Note: the PDK is modified. The flow below ran on ASAP7 with modified .lib files, in which the cells' delays, pin capacitances and power were randomly rescaled. The results are therefore not those of the original ASAP7. The other PDK files (.lef, .gds, wire RC) are unchanged.

File: src/rtl/seqdet_ctrl.sv
// rtl/seqdet_ctrl.sv - byte-fed serial pattern detector with match counting and threshold interrupt
module seqdet_ctrl #(
  parameter int DW = 8,
  parameter int PW = 8,
  parameter int CW = 8
) (
  input  logic          clk,
  input  logic          rst,
  input  logic          cfg_we,
  input  logic [PW-1:0] cfg_pattern,
  input  logic [3:0]    cfg_len,
  input  logic [CW-1:0] cfg_thresh,
  input  logic          start,
  input  logic          stop,
  input  logic          in_valid,
  input  logic [DW-1:0] in_data,
  output logic          in_ready,
  output logic          busy,
  output logic          match,
  output logic [CW-1:0] match_cnt,
  output logic          irq,
  input  logic          irq_clr
);

  localparam int LW = $clog2(PW + 1);
  localparam int IW = (DW > 1) ? $clog2(DW) : 1;
  localparam logic [4:0] PW5 = 5'(PW);

  typedef enum logic [1:0] {S_IDLE, S_RUN, S_SER, S_HALT} state_t;

  state_t        state_q, state_d;
  logic [PW-1:0] pattern_q, pattern_d;
  logic [LW-1:0] len_q, len_d;
  logic [CW-1:0] thresh_q, thresh_d;
  logic [PW-1:0] hist_q, hist_d;
  logic [LW-1:0] seen_q, seen_d;
  logic [DW-1:0] byte_q, byte_d;
  logic [IW-1:0] idx_q, idx_d;
  logic          stop_q, stop_d;
  logic          match_q, match_d;
  logic [CW-1:0] cnt_q, cnt_d;
  logic          irq_q, irq_d;

  logic [PW-1:0] hist_new, mask;
  logic [LW-1:0] seen_new;
  logic [CW-1:0] cnt_inc;
  logic          hit;

  assign in_ready  = (state_q == S_RUN);
  assign busy      = (state_q != S_IDLE);
  assign match     = match_q;
  assign match_cnt = cnt_q;
  assign irq       = irq_q;

  // Compare window is the newest len bits, including the bit being consumed now.
  always_comb begin
    hist_new = {hist_q[PW-2:0], byte_q[idx_q]};
    seen_new = (seen_q == LW'(PW)) ? seen_q : seen_q + 1'b1;
    for (int i = 0; i < PW; i++) begin
      mask[i] = (LW'(i) < len_q);
    end
    hit     = (seen_new >= len_q) && ((hist_new & mask) == (pattern_q & mask));
    cnt_inc = (&cnt_q) ? cnt_q : cnt_q + 1'b1;
  end

  always_comb begin
    state_d   = state_q;
    pattern_d = pattern_q;
    len_d     = len_q;
    thresh_d  = thresh_q;
    hist_d    = hist_q;
    seen_d    = seen_q;
    byte_d    = byte_q;
    idx_d     = idx_q;
    stop_d    = stop_q;
    match_d   = 1'b0;
    cnt_d     = cnt_q;
    irq_d     = irq_q;
    case (state_q)
      S_IDLE: begin
        if (cfg_we) begin
          pattern_d = cfg_pattern;
          len_d     = ((cfg_len == 4'd0) || ({1'b0, cfg_len} > PW5)) ? LW'(PW) : LW'(cfg_len);
          thresh_d  = cfg_thresh;
        end
        if (irq_clr) begin
          irq_d = 1'b0;
          cnt_d = '0;
        end
        if (start && !stop) begin
          state_d = S_RUN;
          cnt_d   = '0;
          hist_d  = '0;
          seen_d  = '0;
        end
      end
      S_RUN: begin
        if (in_valid) begin
          byte_d  = in_data;
          idx_d   = IW'(DW - 1);
          stop_d  = stop;
          state_d = S_SER;
        end else if (stop) begin
          state_d = S_IDLE;
        end
      end
      S_SER: begin
        hist_d  = hist_new;
        seen_d  = seen_new;
        match_d = hit;
        stop_d  = stop_q | stop;
        if (hit) cnt_d = cnt_inc;
        // Reaching the threshold abandons whatever is left of the byte.
        if (hit && (thresh_q != '0) && (cnt_inc == thresh_q)) begin
          irq_d   = 1'b1;
          state_d = S_HALT;
        end else if (idx_q == '0) begin
          state_d = (stop_q || stop) ? S_IDLE : S_RUN;
        end else begin
          idx_d = idx_q - 1'b1;
        end
      end
      S_HALT: begin
        if (irq_clr) begin
          irq_d   = 1'b0;
          cnt_d   = '0;
          hist_d  = '0;
          seen_d  = '0;
          state_d = S_RUN;
        end else if (stop) begin
          state_d = S_IDLE;
        end
      end
      default: state_d = S_IDLE;
    endcase
  end

  always_ff @(posedge clk or negedge rst) begin
    if (!rst) begin
      state_q   <= S_IDLE;
      pattern_q <= '0;
      len_q     <= LW'(PW);
      thresh_q  <= '0;
      hist_q    <= '0;
      seen_q    <= '0;
      byte_q    <= '0;
      idx_q     <= '0;
      stop_q    <= 1'b0;
      match_q   <= 1'b0;
      cnt_q     <= '0;
      irq_q     <= 1'b0;
    end else begin
      state_q   <= state_d;
      pattern_q <= pattern_d;
      len_q     <= len_d;
      thresh_q  <= thresh_d;
      hist_q    <= hist_d;
      seen_q    <= seen_d;
      byte_q    <= byte_d;
      idx_q     <= idx_d;
      stop_q    <= stop_d;
      match_q   <= match_d;
      cnt_q     <= cnt_d;
      irq_q     <= irq_d;
    end
  end

endmodule

File: config.mk
export PLATFORM = asap7
export DESIGN_NAME = seqdet_ctrl
export DESIGN_NICKNAME = d
export VERILOG_FILES = /design/src/rtl/seqdet_ctrl.sv
export SDC_FILE = /design/constraint.sdc
export NUM_CORES = 1
export LEC_CHECK = 0
export BUFFER_PORTS_ARGS = -buffer_cell BUFx2_ASAP7_75t_R
export CAP_MARGIN = 15
export CORE_ASPECT_RATIO = 2
export CORE_UTILIZATION = 38
export CORNER = TC
export CTS_CLUSTER_DIAMETER = 40
export CTS_CLUSTER_SIZE = 40
export DETAILED_ROUTE_END_ITERATION = 16
export GPL_TIMING_DRIVEN = 0
export SETUP_SLACK_MARGIN = 50.0
export SKIP_LAST_GASP = 1
export SLEW_MARGIN = 40
export SYNTH_ARGS = -nofsm -noshare
export SYNTH_HDL_FRONTEND = slang
export SYNTH_SLANG_ARGS = --single-unit
export TC_NLDM_LIB_FILES = /design/modified/asap7sc7p5t_AO_RVT_TT_nldm_211120.lib /design/modified/asap7sc7p5t_INVBUF_RVT_TT_nldm_220122.lib /design/modified/asap7sc7p5t_OA_RVT_TT_nldm_211120.lib /design/modified/asap7sc7p5t_SIMPLE_RVT_TT_nldm_211120.lib /design/modified/asap7sc7p5t_SEQ_RVT_TT_nldm_220123.lib
File: constraint.sdc
# times in ps, capacitances in fF
create_clock -name clk -period 510 [get_ports clk]
set_input_delay 25.5 -clock clk [delete_from_list [all_inputs] [get_ports clk]]
set_output_delay 25.5 -clock clk [all_outputs]
set_load 2 [all_outputs]
File: asap7_excerpts/config.mk
# Some lines of asap7/config.mk
# A value set with ?= is a default, which the design's own settings replace.
export DONT_USE_CELLS          = *x1p*_ASAP7* *xp*_ASAP7*
export DONT_USE_CELLS          += SDF* ICG*
export IO_PLACER_H             ?= M4
export IO_PLACER_V             ?= M5
export PLACE_DENSITY ?= 0.60
export MIN_ROUTING_LAYER       ?= M2
export MIN_CLK_ROUTING_LAYER   ?= M4
export MAX_ROUTING_LAYER       ?= M7
File: asap7_excerpts/tech.lef
# Some lines of asap7/lef/asap7_tech_1x_201209.lef
LAYER M2
  TYPE ROUTING ;
  DIRECTION HORIZONTAL ;
  WIDTH 0.018 ;
  PITCH 0.045 0.036 ;
END M2
LAYER M3
  TYPE ROUTING ;
  DIRECTION VERTICAL ;
  PITCH 0.036 ;
  WIDTH 0.018 ;
END M3
LAYER M4
  TYPE ROUTING ;
  DIRECTION HORIZONTAL ;
  PITCH 0.048 ;
  WIDTH 0.024 ;
END M4
LAYER M5
  TYPE ROUTING ;
  DIRECTION VERTICAL ;
  PITCH 0.048 ;
  WIDTH 0.024 ;
END M5
LAYER M6
  TYPE ROUTING ;
  DIRECTION HORIZONTAL ;
  PITCH 0.064 ;
  WIDTH 0.032 ;
END M6
LAYER M7
  TYPE ROUTING ;
  DIRECTION VERTICAL ;
  PITCH 0.064 ;
  WIDTH 0.032 ;
  TYPE ROUTING ;
  DIRECTION VERTICAL ;
END M7
# Some lines of asap7/lef/asap7sc7p5t_28_R_1x_220121a.lef
SITE asap7sc7p5t
  CLASS CORE ;
  SIZE 0.054 BY 0.270 ;
END asap7sc7p5t
File: asap7_excerpts/setRC.tcl
# Some lines of asap7/setRC.tcl
# kohm/um and fF/um, for estimates until the routed wires are extracted.
set_layer_rc -layer M2 -resistance 4.62311E-02 -capacitance 1.84542E-01
set_layer_rc -layer M3 -resistance 3.63251E-02 -capacitance 1.53955E-01
set_layer_rc -layer M4 -resistance 2.03083E-02 -capacitance 1.89434E-01
set_layer_rc -layer M5 -resistance 1.93005E-02 -capacitance 1.71593E-01
set_layer_rc -layer M6 -resistance 1.18619E-02 -capacitance 1.76146E-01
set_layer_rc -layer M7 -resistance 1.25311E-02 -capacitance 1.47030E-01
set_wire_rc -signal -resistance 3.23151E-02 -capacitance 1.73323E-01
set_wire_rc -clock -resistance 5.13971E-02 -capacitance 1.44549E-01
File: asap7_excerpts/modified/cells.lib
/* modified .lib (not the original values) */
/* An excerpt, not the whole library; the values are the modified ones that the flow read. It holds,
   for a selection of cell families, the type with the most instances after synthesis of the first
   run. It also covers part of the worst setup path after layout of the first run. Some of that
   path's arcs have their delay table, with only the index points near the path's slews and loads.
   Of an arc's conditions, only those that set its delay on the path are kept. The other tables are
   samples, cut to their first index points. All files have the units and conditions of the first.
   Other cells, attributes and tables are omitted. */
/* /design/modified/asap7sc7p5t_AO_RVT_TT_nldm_211120.lib (modified) */
library (asap7sc7p5t_AO_RVT_TT_nldm_211120) {
  delay_model : table_lookup;
  capacitive_load_unit (1,ff);
  leakage_power_unit : "1pW";
  time_unit : "1ps";
  voltage_unit : "1V";
  input_threshold_pct_fall : 50;
  input_threshold_pct_rise : 50;
  nom_voltage : 0.7;
  output_threshold_pct_fall : 50;
  output_threshold_pct_rise : 50;
  slew_lower_threshold_pct_fall : 10;
  slew_lower_threshold_pct_rise : 10;
  slew_upper_threshold_pct_fall : 90;
  slew_upper_threshold_pct_rise : 90;
  lu_table_template (delay_template_7x7_x1) {
    variable_1 : input_net_transition;
    variable_2 : total_output_net_capacitance;
  }
  power_lut_template (power_template_7x7_x1) {
    variable_1 : input_transition_time;
    variable_2 : total_output_net_capacitance;
  }
  cell (AO21x1_ASAP7_75t_R) {
    area : 0.08748;
    leakage_power () {
      value : 143.173;
    }
    pin (Y) {
      direction : output;
      function : "(A1 * A2) + (B)";
      max_capacitance : 46.08;
      internal_power () {
        related_pin : "B";
        when : "(!A1 * !A2)";
        rise_power (power_template_7x7_x1) {
          index_1 ("5, 10");
          index_2 ("0.72, 1.44, 2.88");
          values ( \
            "0.155651, 0.161894, 0.167005", \
            "0.149244, 0.155135, 0.160434" \
          );
        }
      }
    }
    pin (A1) {
      direction : input;
      capacitance : 0.461501;
    }
    pin (A2) {
      direction : input;
      capacitance : 0.473117;
    }
    pin (B) {
      direction : input;
      capacitance : 0.473712;
    }
  }
  cell (AO32x1_ASAP7_75t_R) {
    area : 0.11664;
    pin (Y) {
      direction : output;
      function : "(A1 * A2 * A3) + (B1 * B2)";
      max_capacitance : 46.08;
      timing () {
        related_pin : "B1";
        timing_sense : positive_unate;
        timing_type : combinational;
        when : "(A1 * A2 * !A3 * B2)";
        cell_rise (delay_template_7x7_x1) {
          index_1 ("40, 80");
          index_2 ("0.72, 1.44, 2.88");
          values ( \
            "42.6692, 47.8307, 56.4997", \
            "52.5635, 57.9072, 66.8183" \
          );
        }
      }
    }
    pin (A1) {
      direction : input;
      capacitance : 0.416991;
    }
    pin (A2) {
      direction : input;
      capacitance : 0.346004;
    }
    pin (A3) {
      direction : input;
      capacitance : 0.386221;
    }
    pin (B1) {
      direction : input;
      capacitance : 0.367732;
    }
    pin (B2) {
      direction : input;
      capacitance : 0.33294;
    }
  }
}
/* /design/modified/asap7sc7p5t_INVBUF_RVT_TT_nldm_220122.lib (modified) */
library (asap7sc7p5t_INVBUF_RVT_TT_nldm_211120) {
  lu_table_template (delay_template_7x7_x1) {
    variable_1 : input_net_transition;
    variable_2 : total_output_net_capacitance;
  }
  cell (BUFx2_ASAP7_75t_R) {
    area : 0.0729;
    leakage_power () {
      value : 268.759;
    }
    pin (Y) {
      direction : output;
      function : "A";
      max_capacitance : 92.16;
      timing () {
        related_pin : "A";
        timing_sense : positive_unate;
        timing_type : combinational;
        cell_rise (delay_template_7x7_x1) {
          index_1 ("10, 20");
          index_2 ("1.44, 2.88");
          values ( \
            "18.9382, 22.2233", \
            "22.2077, 25.515" \
          );
        }
      }
    }
    pin (A) {
      direction : input;
      capacitance : 0.491537;
    }
  }
  cell (INVx1_ASAP7_75t_R) {
    area : 0.04374;
    leakage_power () {
      value : 62.4137;
    }
    pin (Y) {
      direction : output;
      function : "!A";
      max_capacitance : 46.08;
      timing () {
        related_pin : "A";
        timing_sense : negative_unate;
        timing_type : combinational;
        cell_rise (delay_template_7x7_x1) {
          index_1 ("40, 80");
          index_2 ("2.88, 5.76, 11.52");
          values ( \
            "40.9423, 57.9448, 90.6439", \
            "56.174, 78.7634, 113.032" \
          );
        }
      }
    }
    pin (A) {
      direction : input;
      capacitance : 0.421551;
    }
  }
}
/* /design/modified/asap7sc7p5t_OA_RVT_TT_nldm_211120.lib (modified) */
library (asap7sc7p5t_OA_RVT_TT_nldm_211120) {
  lu_table_template (delay_template_7x7_x1) {
    variable_1 : input_net_transition;
    variable_2 : total_output_net_capacitance;
  }
  cell (OA21x2_ASAP7_75t_R) {
    area : 0.10206;
    leakage_power () {
      value : 403.656;
    }
    pin (Y) {
      direction : output;
      function : "(A1 * B) + (A2 * B)";
      max_capacitance : 92.16;
    }
    pin (A1) {
      direction : input;
      capacitance : 0.54359;
    }
    pin (A2) {
      direction : input;
      capacitance : 0.573193;
    }
    pin (B) {
      direction : input;
      capacitance : 0.561201;
    }
  }
  cell (OAI21x1_ASAP7_75t_R) {
    area : 0.11664;
    pin (Y) {
      direction : output;
      function : "(!A1 * !A2) + (!B)";
      max_capacitance : 46.08;
      timing () {
        related_pin : "A2";
        timing_sense : negative_unate;
        timing_type : combinational;
        cell_rise (delay_template_7x7_x1) {
          index_1 ("10, 20");
          index_2 ("1.44, 2.88, 5.76, 11.52");
          values ( \
            "15.1163, 20.9905, 32.6222, 55.8021", \
            "17.897, 23.7703, 35.4122, 58.5568" \
          );
        }
      }
    }
    pin (A1) {
      direction : input;
      capacitance : 1.09015;
    }
    pin (A2) {
      direction : input;
      capacitance : 0.933447;
    }
    pin (B) {
      direction : input;
      capacitance : 1.22568;
    }
  }
}
/* /design/modified/asap7sc7p5t_SIMPLE_RVT_TT_nldm_211120.lib (modified) */
library (asap7sc7p5t_SIMPLE_RVT_TT_nldm_211120) {
  lu_table_template (delay_template_7x7_x1) {
    variable_1 : input_net_transition;
    variable_2 : total_output_net_capacitance;
  }
  power_lut_template (power_template_7x7_x1) {
    variable_1 : input_transition_time;
    variable_2 : total_output_net_capacitance;
  }
  cell (AND3x1_ASAP7_75t_R) {
    area : 0.08748;
    leakage_power () {
      value : 234.771;
    }
    pin (Y) {
      direction : output;
      function : "(A * B * C)";
      max_capacitance : 46.08;
      timing () {
        related_pin : "A";
        timing_sense : positive_unate;
        timing_type : combinational;
        cell_rise (delay_template_7x7_x1) {
          index_1 ("5, 10");
          index_2 ("0.72, 1.44");
          values ( \
            "18.8368, 22.0896", \
            "19.9511, 23.2447" \
          );
        }
      }
    }
    pin (A) {
      direction : input;
      capacitance : 0.448214;
    }
    pin (B) {
      direction : input;
      capacitance : 0.420291;
    }
    pin (C) {
      direction : input;
      capacitance : 0.41974;
    }
  }
  cell (NAND2x1_ASAP7_75t_R) {
    area : 0.08748;
    leakage_power () {
      value : 172.435;
    }
    pin (Y) {
      direction : output;
      function : "(!A) + (!B)";
      max_capacitance : 46.08;
      timing () {
        related_pin : "A";
        timing_sense : negative_unate;
        timing_type : combinational;
        cell_fall (delay_template_7x7_x1) {
          index_1 ("20, 40, 80");
          index_2 ("0.72, 1.44, 2.88");
          values ( \
            "10.424, 12.8781, 17.2359", \
            "12.958, 15.9829, 21.077", \
            "15.9595, 20.1026, 26.6219" \
          );
        }
      }
    }
    pin (A) {
      direction : input;
      capacitance : 0.92087;
    }
    pin (B) {
      direction : input;
      capacitance : 0.921008;
    }
  }
  cell (NOR2x1_ASAP7_75t_R) {
    area : 0.08748;
    leakage_power () {
      value : 93.5516;
    }
    pin (Y) {
      direction : output;
      function : "(!A * !B)";
      max_capacitance : 46.08;
      timing () {
        related_pin : "A";
        timing_sense : negative_unate;
        timing_type : combinational;
        cell_rise (delay_template_7x7_x1) {
          index_1 ("5, 10");
          index_2 ("0.72, 1.44");
          values ( \
            "7.97669, 10.388", \
            "9.26898, 11.6994" \
          );
        }
      }
      internal_power () {
        related_pin : "B";
        rise_power (power_template_7x7_x1) {
          index_1 ("5, 10, 20");
          index_2 ("0.72, 1.44, 2.88");
          values ( \
            "0.36721, 0.374407, 0.379578", \
            "0.355569, 0.366642, 0.369714", \
            "0.347575, 0.353475, 0.360031" \
          );
        }
      }
    }
    pin (A) {
      direction : input;
      capacitance : 0.821115;
    }
    pin (B) {
      direction : input;
      capacitance : 0.834088;
    }
  }
  cell (OR3x1_ASAP7_75t_R) {
    area : 0.08748;
    leakage_power () {
      value : 156.083;
    }
    pin (Y) {
      direction : output;
      function : "(A) + (B) + (C)";
      max_capacitance : 46.08;
      timing () {
        related_pin : "A";
        timing_sense : positive_unate;
        timing_type : combinational;
        cell_rise (delay_template_7x7_x1) {
          index_1 ("5, 10, 20");
          index_2 ("0.72, 1.44, 2.88");
          values ( \
            "12.1073, 14.8921, 20.1844", \
            "13.6322, 16.4118, 21.7124", \
            "16.2484, 19.0347, 24.3412" \
          );
        }
      }
    }
    pin (A) {
      direction : input;
      capacitance : 0.490952;
    }
    pin (B) {
      direction : input;
      capacitance : 0.459041;
    }
    pin (C) {
      direction : input;
      capacitance : 0.459279;
    }
  }
  cell (TIEHIx1_ASAP7_75t_R) {
    area : 0.04374;
    leakage_power () {
      value : 1.98164;
    }
    pin (H) {
      direction : output;
      function : "1";
    }
  }
  cell (XNOR2x2_ASAP7_75t_R) {
    area : 0.16038;
    leakage_power () {
      value : 302.767;
    }
    pin (Y) {
      direction : output;
      function : "(A * B) + (!A * !B)";
      max_capacitance : 92.16;
      timing () {
        related_pin : "A";
        timing_sense : positive_unate;
        timing_type : combinational;
        when : "B";
        cell_rise (delay_template_7x7_x1) {
          index_1 ("5, 10");
          index_2 ("1.44, 2.88, 5.76");
          values ( \
            "25.9192, 30.2934, 37.8053", \
            "27.2858, 31.6594, 39.1729" \
          );
        }
      }
    }
    pin (A) {
      direction : input;
      capacitance : 0.768397;
    }
    pin (B) {
      direction : input;
      capacitance : 0.742875;
    }
  }
}
/* /design/modified/asap7sc7p5t_SEQ_RVT_TT_nldm_220123.lib (modified) */
library (asap7sc7p5t_SEQ_RVT_TT_nldm_220123) {
  lu_table_template (delay_template_7x7) {
    variable_1 : input_net_transition;
    variable_2 : total_output_net_capacitance;
  }
  power_lut_template (passive_power_template_7x1) {
    variable_1 : input_transition_time;
  }
  cell (DFFASRHQNx1_ASAP7_75t_R) {
    area : 0.37908;
    leakage_power () {
      value : 522.285;
    }
    pin (QN) {
      direction : output;
      function : "IQN";
      max_capacitance : 46.08;
      timing () {
        related_pin : "CLK";
        timing_sense : non_unate;
        timing_type : rising_edge;
        cell_fall (delay_template_7x7) {
          index_1 ("20, 40");
          index_2 ("2.88, 5.76");
          values ( \
            "79.5368, 94.3115", \
            "85.7713, 100.55" \
          );
        }
      }
    }
    pin (CLK) {
      direction : input;
      capacitance : 0.435125;
      internal_power () {
        when : "(!D * !RESETN * !SETN * !QN)";
        rise_power (passive_power_template_7x1) {
          index_1 ("5, 10, 20");
          values ( \
            "0.501986, 0.496523, 0.487349" \
          );
        }
      }
    }
    pin (D) {
      direction : input;
      capacitance : 0.527978;
    }
    pin (RESETN) {
      direction : input;
      capacitance : 0.695403;
    }
    pin (SETN) {
      direction : input;
      capacitance : 1.01468;
    }
    ff (IQN,IQNN) {
      clear : "!SETN";
      clocked_on : "CLK";
      next_state : "!D";
      preset : "!RESETN";
    }
  }
}
The following results are with the modified .lib, not the original.
# ---- The excerpt's cells in the synthesized netlist of the first run
# lib_cell count total_area_um2
set synth_cells_by_type {}
lappend synth_cells_by_type {DFFASRHQNx1 55 20.849}
lappend synth_cells_by_type {AO21x1 55 4.811}
lappend synth_cells_by_type {INVx1 30 1.312}
lappend synth_cells_by_type {NOR2x1 28 2.449}
lappend synth_cells_by_type {BUFx2 18 1.312}
lappend synth_cells_by_type {AND3x1 16 1.400}
lappend synth_cells_by_type {OA21x2 15 1.531}
lappend synth_cells_by_type {NAND2x1 12 1.050}
lappend synth_cells_by_type {XNOR2x2 10 1.604}
lappend synth_cells_by_type {AO32x1 8 0.933}
lappend synth_cells_by_type {OR3x1 8 0.700}
lappend synth_cells_by_type {OAI21x1 6 0.700}
lappend synth_cells_by_type {TIEHIx1 1 0.044}
lappend synth_cells_by_type {{other types (23)} 85 10.614}
lappend synth_cells_by_type {{all cells} 347 49.310}

# ---- Slew, load and delay along the final worst setup path of the first run
# Loads are pin plus wire capacitance. Wire resistance can move a delay away from a plain table lookup.
dict set report layout_launch {
  path_type {register to register}
  launch_clk_at_ps 58.9
}
# lib_cell pins edges input_wire_delay_ps input_transition_ps load_fF arc_delay_ps
set layout_arcs {}
lappend layout_arcs {DFFASRHQNx1 {CLK -> QN} {rise -> fall} 0.0 30.3 4.70 91.8}
lappend layout_arcs {INVx1 {A -> Y} {fall -> rise} 0.6 58.1 3.87 54.4}
lappend layout_arcs {AO21x1 {A2 -> Y} {rise -> rise} 0.4 68.9 0.59 36.9}
lappend layout_arcs {OA22x2 {B1 -> Y} {rise -> rise} 0.0 14.4 2.72 28.9}
lappend layout_arcs {AO21x1 {A2 -> Y} {rise -> rise} 0.5 18.8 1.88 33.4}
lappend layout_arcs {NAND2x1 {A -> Y} {rise -> fall} 0.3 27.4 1.15 12.9}
lappend layout_arcs {OA21x2 {A2 -> Y} {fall -> fall} 0.1 15.2 1.93 29.0}
lappend layout_arcs {OAI21x1 {A2 -> Y} {fall -> rise} 0.1 13.6 5.73 33.0}
lappend layout_arcs {AO32x1 {B1 -> Y} {rise -> rise} 1.5 64.0 0.62 47.9}
lappend layout_arcs {BUFx2 {A -> Y} {rise -> rise} 0.1 18.7 0.64 19.9}
dict set report layout_capture {
  arrival_ps 450.7
  required_time_ps 553.7
  path_slack_ps 103.0
}

The following results are with the modified .lib, not the original.
==> metrics.txt, run 1 <==
Sequential Power Share=approximately 44%; worst vdd rail ir drop=between 2 and 3 mV; data required time at the worst endpoint=554 ps; residual DRC count=0; kind of start point of the critical path=register; global routing usage summed across all routing layers=7.17%; cell area after layout=around 62 sq um; leakage component of the power=74.9 nW; Critical R2R Launch=idx_q[0]; Worst R2R Setup Slack=103 ps; yosys warns=1; Layout Skew=5.27 ps; Worst Max-Slew Pin Slew=around 160 ps; starting density of the core=38.7%; capturing element type of the critical path=register; remaining antenna violation count after routing=0; buffer depth of the longest clock path=2; placer's final routability congestion estimate=roughly 0.57; area share of the leading cell type in the synthesized netlist=42.3%; total net switching power=0.222 mW; fraction of the yosys area taken by sequential cells=around 42%; width of the die=10.1 um; P per Cell Area=between 10000 and 15000 mW/mm^2; accumulated negative setup slack=0 ps; clock group share of total power=9.3%; fmax=roughly 2500 MHz; Post-Place Setup Slack=109 ps; largest cells by area after synthesis=DFFASRHQNx1 (42%), AO21x1 (9.8%), NOR2x1 (5.0%); cell-internal power=between 0.6 and 0.7 mW; post-synthesis instance area=49.3 sq um; reg-to-reg critical path endpoint=match_cnt[5]; maximum fanout encountered on the critical timing path=8; Sinks on Clock Net=55; hold violation total from the final report=0; post-synthesis cell count=347; via count of the first global-routing pass=3545; insertion delay of the later-clocked pin in the worst-skew pair=60 ps; switching power as a share of total power=between 20% and 30%; Async S/R FF share, synth=100%; clock transition at the register clock pins on the worst setup and hold paths after CTS=30 ps; Avg Vias per Cell=a little under 6; register bit count reported by yosys=55; mean instance size in the synthesized netlist=0.142 sq um; path depth of the worst reg2reg path=9; total overflow reported by the global router=0; critical path launch point=idx_q[0]; cell count after placement=about 570; Post-layout nets=524; share of post-route cells with drive strength above 1=about 37%; critical path capture point=match_cnt[5]; count of distinct cell types in the synthesized netlist=36; post-CTS resize count=0; site row count=59; pins over their slew limit=0; clock tree from TritonCTS=done; classification of the worst setup path=register to register; maximum number of pins on one net before global-route repair=50; Port Buffers=46; max capacitance violation total=0; Die ar.=182 sq um; Final min period=407 ps; diode count=0; worst rel slew slack=50.4%; predominant post-synthesis flop cell=DFFASRHQNx1; cts bufs inserted=5; Final setup violation count=0; Worst Hold Class=input pin to register; H-tree depth=2; number of DRC markers after the initial detailed-route iteration=72; Die Height=roughly 18 um; total wire length=1020 um; placed wire-length estimate after detailed placement=roughly 800 um; Clock Tree Root=BUFx4; global-route wire length before repair=approximately 1600 um; setup repair after global routing missed its margin=no; core area=around 130 sq um; status=finished clean; arrival time of the worst setup path=451 ps; total number of vias=3590; Non-Filler Instances=608; signed area change from the synthesized netlist to the final layout=25.3%; period utilisation layout=79.8%; Worst Slack Setup Final=103 ps; relative contribution of combinational cells to total power=46.4%; cell type contributing the most total cell area after synthesis=DFFASRHQNx1; placed instance area=between 50 and 60 sq um; ports placed on the boundary=47; first-pass iteration count of the detailed router=3; Cells on Worst Hold Path=4; wire per inst=1.67 um
logic make-up (layout without fill, tap and decap cells):
group,Yosys count,in the layout,synth area share [%]
AO/OA/AOI/OAI,118,118,25.7
AND/OR/NAND/NOR,96,96,18.4
buffers and inverters,59,148,7.63
flip-flops,55,55,42.3
XOR/XNOR,18,18,5.97
other,1,55,0.0887
metal layers:
| metal | vias up | wire length [um] | GRT usage, % |
|---|---|---|---|
| M1 | 1416 | - | - |
| M2 | 1999 | 330 | 12.4 |
| M3 | 140 | 603 | 18.1 |
| M4 | 35 | 49 | 1.43 |
| M5 | 0 | 32 | 2.23 |
| M6 | 0 | 0 | 0 |
| M7 | - | 0 | 0 |
cell usage after synthesis (10+ instances only):
cell,count
AO21x1,55
DFFASRHQNx1,55
INVx1,30
NOR2x1,28
BUFx2,18
AND3x1,16
OA21x2,15
AND2x2,13
NAND2x1,12
XNOR2x2,10
worst min-delay path by stage:
stage                    from      endpoint
2_1_floorplan             rst      len_q[3]
5_1_grt        cfg_pattern[1]  pattern_q[1]
3_3_place_gp             stop        stop_q
6_report                 stop        stop_q
3_5_place_dp              rst    state_q[1]
4_1_cts         cfg_thresh[1]   thresh_q[1]
per-stage QoR:
stage	hold WS (ps)	util (%)	power, mW
finish	2.05	48.5	0.849
CTS	1.27	48.3	0.851
detailed placement	52.4	45.9	0.770
floorplan	-3.83	-	0.717
global placement	53.5	45.9	0.767
global route	0.0548	48.5	0.874
critical path, stage by stage (launching register included):
cell and delay (ps):
DFFASRHQNx1 92, INVx1 54, AO21x1 37, OA22x2 29, AO21x1 33, NAND2x1 13, OA21x2 29, OAI21x1 33
AO32x1 48, BUFx2 20
power groups by stage:
| stage | Clock [mW] | Combinational, mW | Sequential, mW |
|---|---|---|---|
| floorplan | 0 | 0.341 | 0.375 |
| global placement | 0 | 0.384 | 0.384 |
| detailed placement | 0 | 0.386 | 0.384 |
| CTS | 0.0803 | 0.394 | 0.376 |
| global route | 0.0843 | 0.410 | 0.380 |
| finish | 0.0789 | 0.394 | 0.376 |
final cells by class:
class	count	area [sq um]
tie cells	55	2.41
fillers	703	65.6
repair buffers	81	5.92
clock buffers	5	0.510
inverters	33	1.49
clock inverters	3	0.219
plain buffers	26	2.27
flip-flops and latches	55	20.8
multi-input cells	232	24.7
well taps	118	3.44
state kept, by name, summed over array words and instances, names as in the netlist:
register   cells
byte_q         8
hist_q         7
idx_q          3
irq            1
len_q          4
match          1
match_cnt      8
pattern_q      8
seen_q         4
state_q        2
stop_q         1
thresh_q       8
layout by cell type, fill, tap and decap left out, types with 8 or more instances in the layout:
cell type	n
BUFx2	98
DFFASRHQNx1	55
TIEHIx1	55
NOR2x1	28
OR3x1	8
AO32x1	8
OA21x2	15
INVx1	30
AND2x2	13
AO21x1	55
AND3x1	16
OA211x2	8
XNOR2x2	10
NAND2x1	12
repair_timing:
item / in CTS / in global routing
hold buffers: 32 / 3
endpoints found under the hold margin: 84 / 3
setup buffers: 0 / 0
No activity file was read; power rests on OpenSTA's default activity.
==> inputs of run 2 (changes only) <==
--- a/config.mk
+++ b/config.mk
@@ -5,6 +5,7 @@
 export SDC_FILE = /design/constraint.sdc
 export NUM_CORES = 1
 export LEC_CHECK = 0
+export ABC_AREA = 1
 export BUFFER_PORTS_ARGS = -buffer_cell BUFx2_ASAP7_75t_R
 export CAP_MARGIN = 15
 export CORE_ASPECT_RATIO = 2
==> constraint.sdc (replaced) <==
# times in ps, capacitances in fF
create_clock -name clk -period 370 [get_ports clk]
set_input_delay 18.5 -clock clk [delete_from_list [all_inputs] [get_ports clk]]
set_output_delay 18.5 -clock clk [all_outputs]
set_load 2 [all_outputs]
The following results are with the modified .lib, not the original.
==> run 2 against run 1 <==
  * Via count up 7.4%
  * First-iteration DRC count down 1.4%
  * Critical path depth up 5
  * Design area up 15%
  * Sequential cell count unchanged
  * Synthesized cell count up 17%
  * Sequential share of layout area down 4.4 points
  * Critical path type unchanged
  * Clock skew down 0.16 ps
  * Register-to-register slack worse by 45 ps
  * Die area up 8.0%
  * Worst hold slack better by 2.0 ps
==> metrics.txt, run 2 <==
worst path cell trace=BUFx6f -> INVx5 -> NAND2x1 -> AND3x1 -> NOR3x1 -> NOR2x1 -> NOR2x1 -> NOR2x1 -> NOR2x1 -> NOR2x2 -> NOR2x1 -> NOR2x1 -> AND2x4 -> OAI21x1 (was INVx1 -> AO21x1 -> OA22x2 -> AO21x1 -> NAND2x1 -> OA21x2 -> OAI21x1 -> AO32x1 -> BUFx2); status=finished clean (unchanged); maximum number of pins on one net before global-route repair=44 (was 50); Critical R2R Launch=idx_q[0] (unchanged); M2 track demand over resource=14.5% (was 12.4%); Die Height=18.9 um (was 18.1 um); fill cell instance count of the final layout=795 (was 703); highest-utilization routing layer at the global route stage=M3 (unchanged); register bit count reported by yosys=55 (unchanged); HP Start=cfg_len[0] (was stop); max capacitance violation total=0 (unchanged); H-tree depth=2 (unchanged); Layout Skew=5.11 ps (was 5.27 ps); Async S/R FF share, synth=100% (unchanged); mean instance size in the synthesized netlist=0.133 sq um (was 0.142 sq um); Worst R2R Setup Slack=58 ps (was 103 ps); Avg Vias per Cell=5.40 (was 5.90); most common cell after layout, fill and taps aside=BUFx2 (unchanged); Clock Tree Root=BUFx4 (unchanged); M2 wire length=413 um (was 330 um); clock group share of total power=7.9% (was 9.3%); ports placed on the boundary=47 (unchanged); cell-internal power=1.00 mW (was 0.627 mW); GRT M4 Usage=1.37% (was 1.43%); residual DRC count=0 (unchanged); clock transition at the register clock pins on the worst setup and hold paths after CTS=31 ps (was 30 ps); count of distinct cell types in the synthesized netlist=33 (was 36); width of the die=10.4 um (was 10.1 um); capturing element type of the critical path=register (unchanged); global-route wire length before repair=1740 um (was 1640 um); first-pass iteration count of the detailed router=4 (was 3); starting density of the core=38.5% (was 38.7%); yosys warns=1 (unchanged); total number of vias=3855 (was 3590); placed wire-length estimate after detailed placement=754 um (was 786 um); arrival time of the worst setup path=350 ps (was 451 ps); total wire length=1050 um (was 1020 um); critical path's most frequent cell=NOR2x1 (was AO21x1); buffer depth of the longest clock path=2 (unchanged); hold violation total from the final report=0 (unchanged); commonest non-fill, non-tap cells in the layout=BUFx2 (127), NOR2x1 (85), DFFASRHQNx1 (55), TIEHIx1 (55), INVx1 (46) (was BUFx2 (98), AO21x1 (55), DFFASRHQNx1 (55), TIEHIx1 (55), INVx1 (30)); cts bufs inserted=5 (unchanged); worst rel slew slack=80.1% (was 50.4%); largest cells by area after synthesis=DFFASRHQNx1 (39%), NOR2x1 (14%), AO21x1 (5.8%) (was DFFASRHQNx1 (42%), AO21x1 (9.8%), NOR2x1 (5.0%)); Worst Max-Slew Pin Slew=63.8 ps (was 159 ps); cell type contributing the most total cell area after synthesis=DFFASRHQNx1 (unchanged); Post-layout nets=624 (was 524); period utilisation layout=84.3% (was 79.8%); critical path launch point=idx_q[0] (unchanged); leakage component of the power=83.8 nW (was 74.9 nW); post-synthesis cell count=405 (was 347); classification of the worst setup path=register to register (unchanged); signed area change from the synthesized netlist to the final layout=31.5% (was 25.3%); area share of the leading cell type in the synthesized netlist=38.6% (was 42.3%); final design utilization=50.7% (was 48.5%); total net switching power=0.435 mW (was 0.222 mW); worst vdd rail ir drop=4.03 mV (was 2.81 mV); global routing usage summed across all routing layers=6.73% (was 7.17%); M3 GRT Util=14.9% (was 18.1%); core area=140 sq um (was 127 sq um); Sinks on Clock Net=55 (unchanged); Port Buffers=46 (unchanged); Worst Hold Class=input pin to register (unchanged); Die ar.=197 sq um (was 182 sq um); wire per inst=1.47 um (was 1.67 um); Sequential Power Share=37.4% (was 44.3%); P per Cell Area=20200 mW/mm^2 (was 13700 mW/mm^2); placer's final routability congestion estimate=0.525 (was 0.570); via count of the first global-routing pass=3809 (was 3545); switching power as a share of total power=30.3% (was 26.1%); relative contribution of combinational cells to total power=54.7% (was 46.4%); Final min period=312 ps (was 407 ps); number of DRC markers after the initial detailed-route iteration=71 (was 72); pins over their slew limit=0 (unchanged); routed wire length on M3=560 um (was 603 um); fraction of the yosys area taken by sequential cells=38.6% (was 42.3%); fmax=3210 MHz (was 2460 MHz); post-synthesis instance area=54.0 sq um (was 49.3 sq um); delay of the slowest cell on the worst path=71 ps (was 92 ps); total overflow reported by the global router=0 (unchanged); diode count=0 (unchanged); kind of start point of the critical path=register (unchanged); clock tree from TritonCTS=done (unchanged); setup repair after global routing missed its margin=yes (was no); accumulated negative setup slack=0 ps (unchanged); data required time at the worst endpoint=408 ps (was 554 ps); M4 Routed Length=52 um (was 49 um); remaining antenna violation count after routing=0 (unchanged); site row count=62 (was 59); cell with the largest stage delay on the worst path=DFFASRHQNx1 (unchanged); maximum fanout encountered on the critical timing path=7 (was 8); most common cell in the netlist=NOR2x1; Design Power=1.43 mW (was 0.849 mW); predominant post-synthesis flop cell=DFFASRHQNx1 (unchanged); share of post-route cells with drive strength above 1=36.1% (was 37.1%); Final setup violation count=0 (unchanged); commonest cells in the synthesized netlist=NOR2x1 (86), DFFASRHQNx1 (55), INVx1 (51), AO21x1 (36), NAND2x1 (31) (was AO21x1 (55), DFFASRHQNx1 (55), INVx1 (30), NOR2x1 (28), BUFx2 (18)); insertion delay of the later-clocked pin in the worst-skew pair=60 ps (about the same)
==> run 2: changes by cell type after synthesis, moves of 6 or more <==
cell     previous run  this run
AO21x1             55        36
INVx1              30        51
OAI21x1             6        19
AND2x2             13         6
OAI22x1             7         1
NOR3x1              4        16
NOR2x2              0        14
NOR2x1             28        86
OA211x2             8         1
OA21x2             15         3
NAND2x1            12        31
==> run 2: stage by stage <==
| stage | hold slack [ps] | std cells | setup WS [ps] | area [sq um] |
|---|---|---|---|---|
| floorplan | -10.8 | 459 | 60.4 | 56.3 |
| global placement | 47.5 | 629 | 43.1 | 63.3 |
| detailed placement | 47.9 | 629 | 43.0 | 63.3 |
| CTS | 4.13 | 703 | 48.1 | 69.3 |
| global route | 4.30 | 714 | 44.6 | 71.0 |
| finish | 4.02 | 714 | 58.2 | 71.0 |
==> run 2: path summary, 6_finish.rpt <==
check / end / depth (start not counted)
min in group asynchronous: len_q[3] / 6
hold / removal: len_q[0] / 4
setup / recovery: match_cnt[6] / 14
hold reg to reg: idx_q[2] / 1
setup reg to reg: match_cnt[6] / 14
max in group asynchronous: state_q[0] / 8
==> run 2: cell type report <==
class / instances / area (sq um) / area share [%]
Multi-Input combinational cell: 268 / 28.6 / 40.4
Sequential cell: 55 / 20.8 / 29.4
Timing Repair Buffer: 123 / 9.58 / 13.5
Tap cell: 124 / 3.62 / 5.09
Inverter: 57 / 2.71 / 3.82
Tie cell: 55 / 2.41 / 3.39
Buffer: 24 / 2.16 / 3.04
Clock buffer: 5 / 0.510 / 0.719
Clock inverter: 3 / 0.496 / 0.698
==> run 2: timing repair <==
action,CTS,global route
hold buffers,62,0
endpoints found under the setup margin,12,13
resized for setup,4,14
setup buffers,4,8
endpoints found under the hold margin,83,0
cloned,0,1
pin swaps,1,11
==> run 2: cells by family (layout without fill, tap and decap cells) <==
kind of cell    Yosys count  count (layout)  share of synthesized area (%)
buf+inv                  81             212                           8.75
compound gates           75              75                           14.3
xor+xnor                 12              12                           3.59
other cells               1              55                         0.0811
simple gates            181             181                           34.7
flops                    55              55                           38.6
==> run 2: metal layers <==
metal  part of all wire [%]  up-vias
M1                        -     1583
M2                       39     2127
M3                       53      125
M4                      5.0       20
M5                      2.0        0
M6                        0        0
M7                        0        -
==> run 2: power by group through the flow <==
| stage | Combinational, mW | Sequential [mW] | Clock, mW |
|---|---|---|---|
| after global placement | 0.718 | 0.548 | 0 |
| final | 0.785 | 0.537 | 0.113 |
| after floorplan | 0.645 | 0.537 | 0 |
| after CTS | 0.750 | 0.539 | 0.116 |
| after detailed placement | 0.722 | 0.549 | 0 |
| after global routing | 0.819 | 0.543 | 0.119 |
==> run 2: worst max-delay path, delay by kind of cell, from the launching register on <==
family / cells / cell delay (ps)
simple gates: 11 / 157
flops: 1 / 71
buf+inv: 2 / 44
compound gates: 1 / 14
==> inputs of run 3 (changes only) <==
==> constraint.sdc (replaced) <==
# times in ps, capacitances in fF
create_clock -name clk -period 275 [get_ports clk]
set_input_delay 13.75 -clock clk [delete_from_list [all_inputs] [get_ports clk]]
set_output_delay 13.75 -clock clk [all_outputs]
set_load 2 [all_outputs]
The following results are with the modified .lib, not the original.
==> run 3 against run 2 <==
  * The run now ends with negative setup slack unresolved
  * Global-route usage up 0.12 points
  * Maximum frequency is 0.21% higher
  * Worst setup slack lost 94 ps
  * Cell count rose by 3.4%
  * Via count grew 2.6%
  * Non-clock buffer count rose by 24
  * Routed wire length is 2.5% higher
  * Die area unchanged
  * First-iteration DRC count fell by 7.0%
  * Largest power group unchanged
==> metrics.txt, run 3 (synthesis gave the netlist of run 2 again) <==
kind of start point of the critical path=register (unchanged); Clock Tree Root=BUFx4 (unchanged); reg-to-reg critical path endpoint=state_q[1] (was match_cnt[6]); diode count=0 (unchanged); width of the die=10.4 um (unchanged); total overflow reported by the global router=0 (unchanged); Die ar.=197 sq um (unchanged); status=complete, but fails checks (was finished clean); Port Buffers=46 (unchanged); wire per inst=1.45 um (was 1.47 um); core area=140 sq um (unchanged); first-pass iteration count of the detailed router=3 (was 4); Post-layout nets=648 (was 624); period utilisation layout=113% (was 84.3%); data required time at the worst endpoint=316 ps (was 408 ps); violated checks=negative setup slack; HP Start=cfg_len[3] (was cfg_len[0]); pins over their slew limit=0 (unchanged); worst path cell trace=NOR2x1 -> NAND2x2 -> NOR3x2 -> BUFx12f -> NOR2x2 -> NOR2x1 -> NOR2x2 -> NOR2x2 -> NAND2x2 -> INVx3 -> NAND2x2 -> NOR2x2 -> NOR2x1 -> OR3x2 (was BUFx6f -> INVx5 -> NAND2x1 -> AND3x1 -> NOR3x1 -> NOR2x1 -> NOR2x1 -> NOR2x1 -> NOR2x1 -> NOR2x2 -> NOR2x1 -> NOR2x1 -> AND2x4 -> OAI21x1); clock transition at the register clock pins on the worst setup and hold paths after CTS=31 ps (about the same); path depth of the worst reg2reg path=14 (unchanged); P per Cell Area=29300 mW/mm^2 (was 20200 mW/mm^2); insertion delay of the later-clocked pin in the worst-skew pair=60 ps (about the same); site row count=62 (unchanged); leakage component of the power=99.0 nW (was 83.8 nW); share of post-route cells with drive strength above 1=42.7% (was 36.1%); Final setup violation count=15 (was 0); starting density of the core=38.5% (unchanged); delay of the slowest cell on the worst path=78 ps (was 71 ps); residual DRC count=0 (unchanged); Cells on Worst Hold Path=5 (was 4); clock tree from TritonCTS=done (unchanged); maximum fanout encountered on the critical timing path=5 (was 7); max capacitance violation total=0 (unchanged); Worst Slack Setup Final=-36.2 ps (was 58.2 ps); Worst R2R Setup Slack=-36 ps (was 58 ps); cell with the largest stage delay on the worst path=DFFASRHQNx1 (unchanged); cell type group with the largest total delay on the critical path=simple AND/OR/NAND/NOR gates (unchanged); Layout Skew=5.21 ps (was 5.11 ps); fmax=3210 MHz (about the same); arrival time of the worst setup path=353 ps (was 350 ps); remaining antenna violation count after routing=0 (unchanged); capturing element type of the critical path=register (unchanged); Avg Vias per Cell=5.36 (was 5.40); ports placed on the boundary=47 (unchanged); cts bufs inserted=5 (unchanged); total number of vias=3957 (was 3855); classification of the worst setup path=register to register (unchanged); hold violation total from the final report=0 (unchanged); H-tree depth=2 (unchanged); worst vdd rail ir drop=6.61 mV (was 4.03 mV); global-route wire length before repair=1760 um (was 1740 um); Die Height=18.9 um (unchanged); number of DRC markers after the initial detailed-route iteration=66 (was 71); Worst Max-Slew Pin Slew=166 ps (was 63.8 ps); Design Power=2.22 mW (was 1.43 mW); placed wire-length estimate after detailed placement=751 um (was 754 um); Worst Hold Class=input pin to register (unchanged); Hold EP=len_q[1] (was len_q[0]); critical path's most frequent cell=NOR2x2 (was NOR2x1); most common cell after layout, fill and taps aside=BUFx2 (unchanged); worst rel slew slack=48.0% (was 80.1%); total wire length=1070 um (was 1050 um); buffer depth of the longest clock path=2 (unchanged); Sinks on Clock Net=55 (unchanged); via count of the first global-routing pass=3801 (was 3809); commonest non-fill, non-tap cells in the layout=BUFx2 (111), NOR2x1 (70), DFFASRHQNx1 (55), TIEHIx1 (55), BUFx3 (40) (was BUFx2 (127), NOR2x1 (85), DFFASRHQNx1 (55), TIEHIx1 (55), INVx1 (46)); Final min period=311 ps (was 312 ps); crit path buf inv count=2 (unchanged); placer's final routability congestion estimate=0.528 (was 0.525); Critical R2R Launch=match_cnt[2] (was idx_q[0]); final design utilization=54.1% (was 50.7%); fill cell instance count of the final layout=783 (was 795); setup repair after global routing missed its margin=yes (unchanged); signed area change from the synthesized netlist to the final layout=40.5% (was 31.5%); maximum number of pins on one net before global-route repair=55 (was 44); global routing usage summed across all routing layers=6.85% (was 6.73%)
-- run 3: changes by cell type in the layout (fill, tap and decap cells not counted), sizes merged --
cell	previous run	this run
BUF	152	177
INV	59	58
-- run 3: how the worst max path moves through the flow --
stage          cells past startpoint  slack (ps)            to         start
3_3_place_gp                      12         -45  match_cnt[5]      idx_q[1]
6_report                          14         -36    state_q[1]  match_cnt[2]
4_1_cts                           14         -38    state_q[1]  match_cnt[0]
3_5_place_dp                      14         -47    state_q[1]  match_cnt[2]
5_1_grt                           14         -50    state_q[1]  match_cnt[2]
2_1_floorplan                     14         -27    state_q[1]  match_cnt[2]
-- run 3: tightest hold or removal path, cell delays in order --
cell,delay (ps)
BUFx2,13
INVx1,13
NAND2x1,14
NOR2x1,9
AO21x1,22
-- run 3: layer usage --
metal	global-route usage (%)	wire length (um)
M6	0	0
M4	1.41	52
M5	1.58	20
M7	0	0
M2	14.8	413
M3	15.2	586
-- run 3: through the flow --
stage	setup TNS, ps	hold slack (ps)	cell area [sq um]	worst slack (ps)	instances
after CTS	-414	3.54	74.0	-38.2	731
after global placement	-558	42.8	64.3	-44.7	629
final	-405	4.61	75.8	-36.2	738
after global routing	-598	3.90	75.8	-49.8	738
after floorplan	-256	-15.6	57.4	-27.0	459
after detailed placement	-581	42.6	64.4	-47.0	629
-- run 3: area by class of cell --
class	instances	area (sq um)	share of cell area, %
Sequential cell	55	20.8	27.5
Timing Repair Buffer	147	12.1	16.0
Inverter	57	2.92	3.85
Tap cell	124	3.62	4.77
Clock inverter	2	0.437	0.577
Clock buffer	6	0.627	0.827
Tie cell	55	2.41	3.17
Buffer	24	2.93	3.87
Multi-Input combinational cell	268	29.9	39.5
-- run 3: where the power goes --
group          total (mW)  internal [mW]  switching (mW)
registers           0.723          0.637          0.0854
clock network       0.164         0.0878          0.0759
logic                1.34          0.863           0.472
-- run 3: repair_timing --
| item | 4_1_cts | 5_1_grt |
|---|---|---|
| resized for setup | 38 | 25 |
| endpoints found under the setup margin | 54 | 58 |
| setup buffers | 29 | 6 |
| pin swaps | 17 | 12 |
| hold buffers | 62 | 0 |
| gates cloned | 3 | 1 |
| hold endpoints to repair | 84 | 0 |
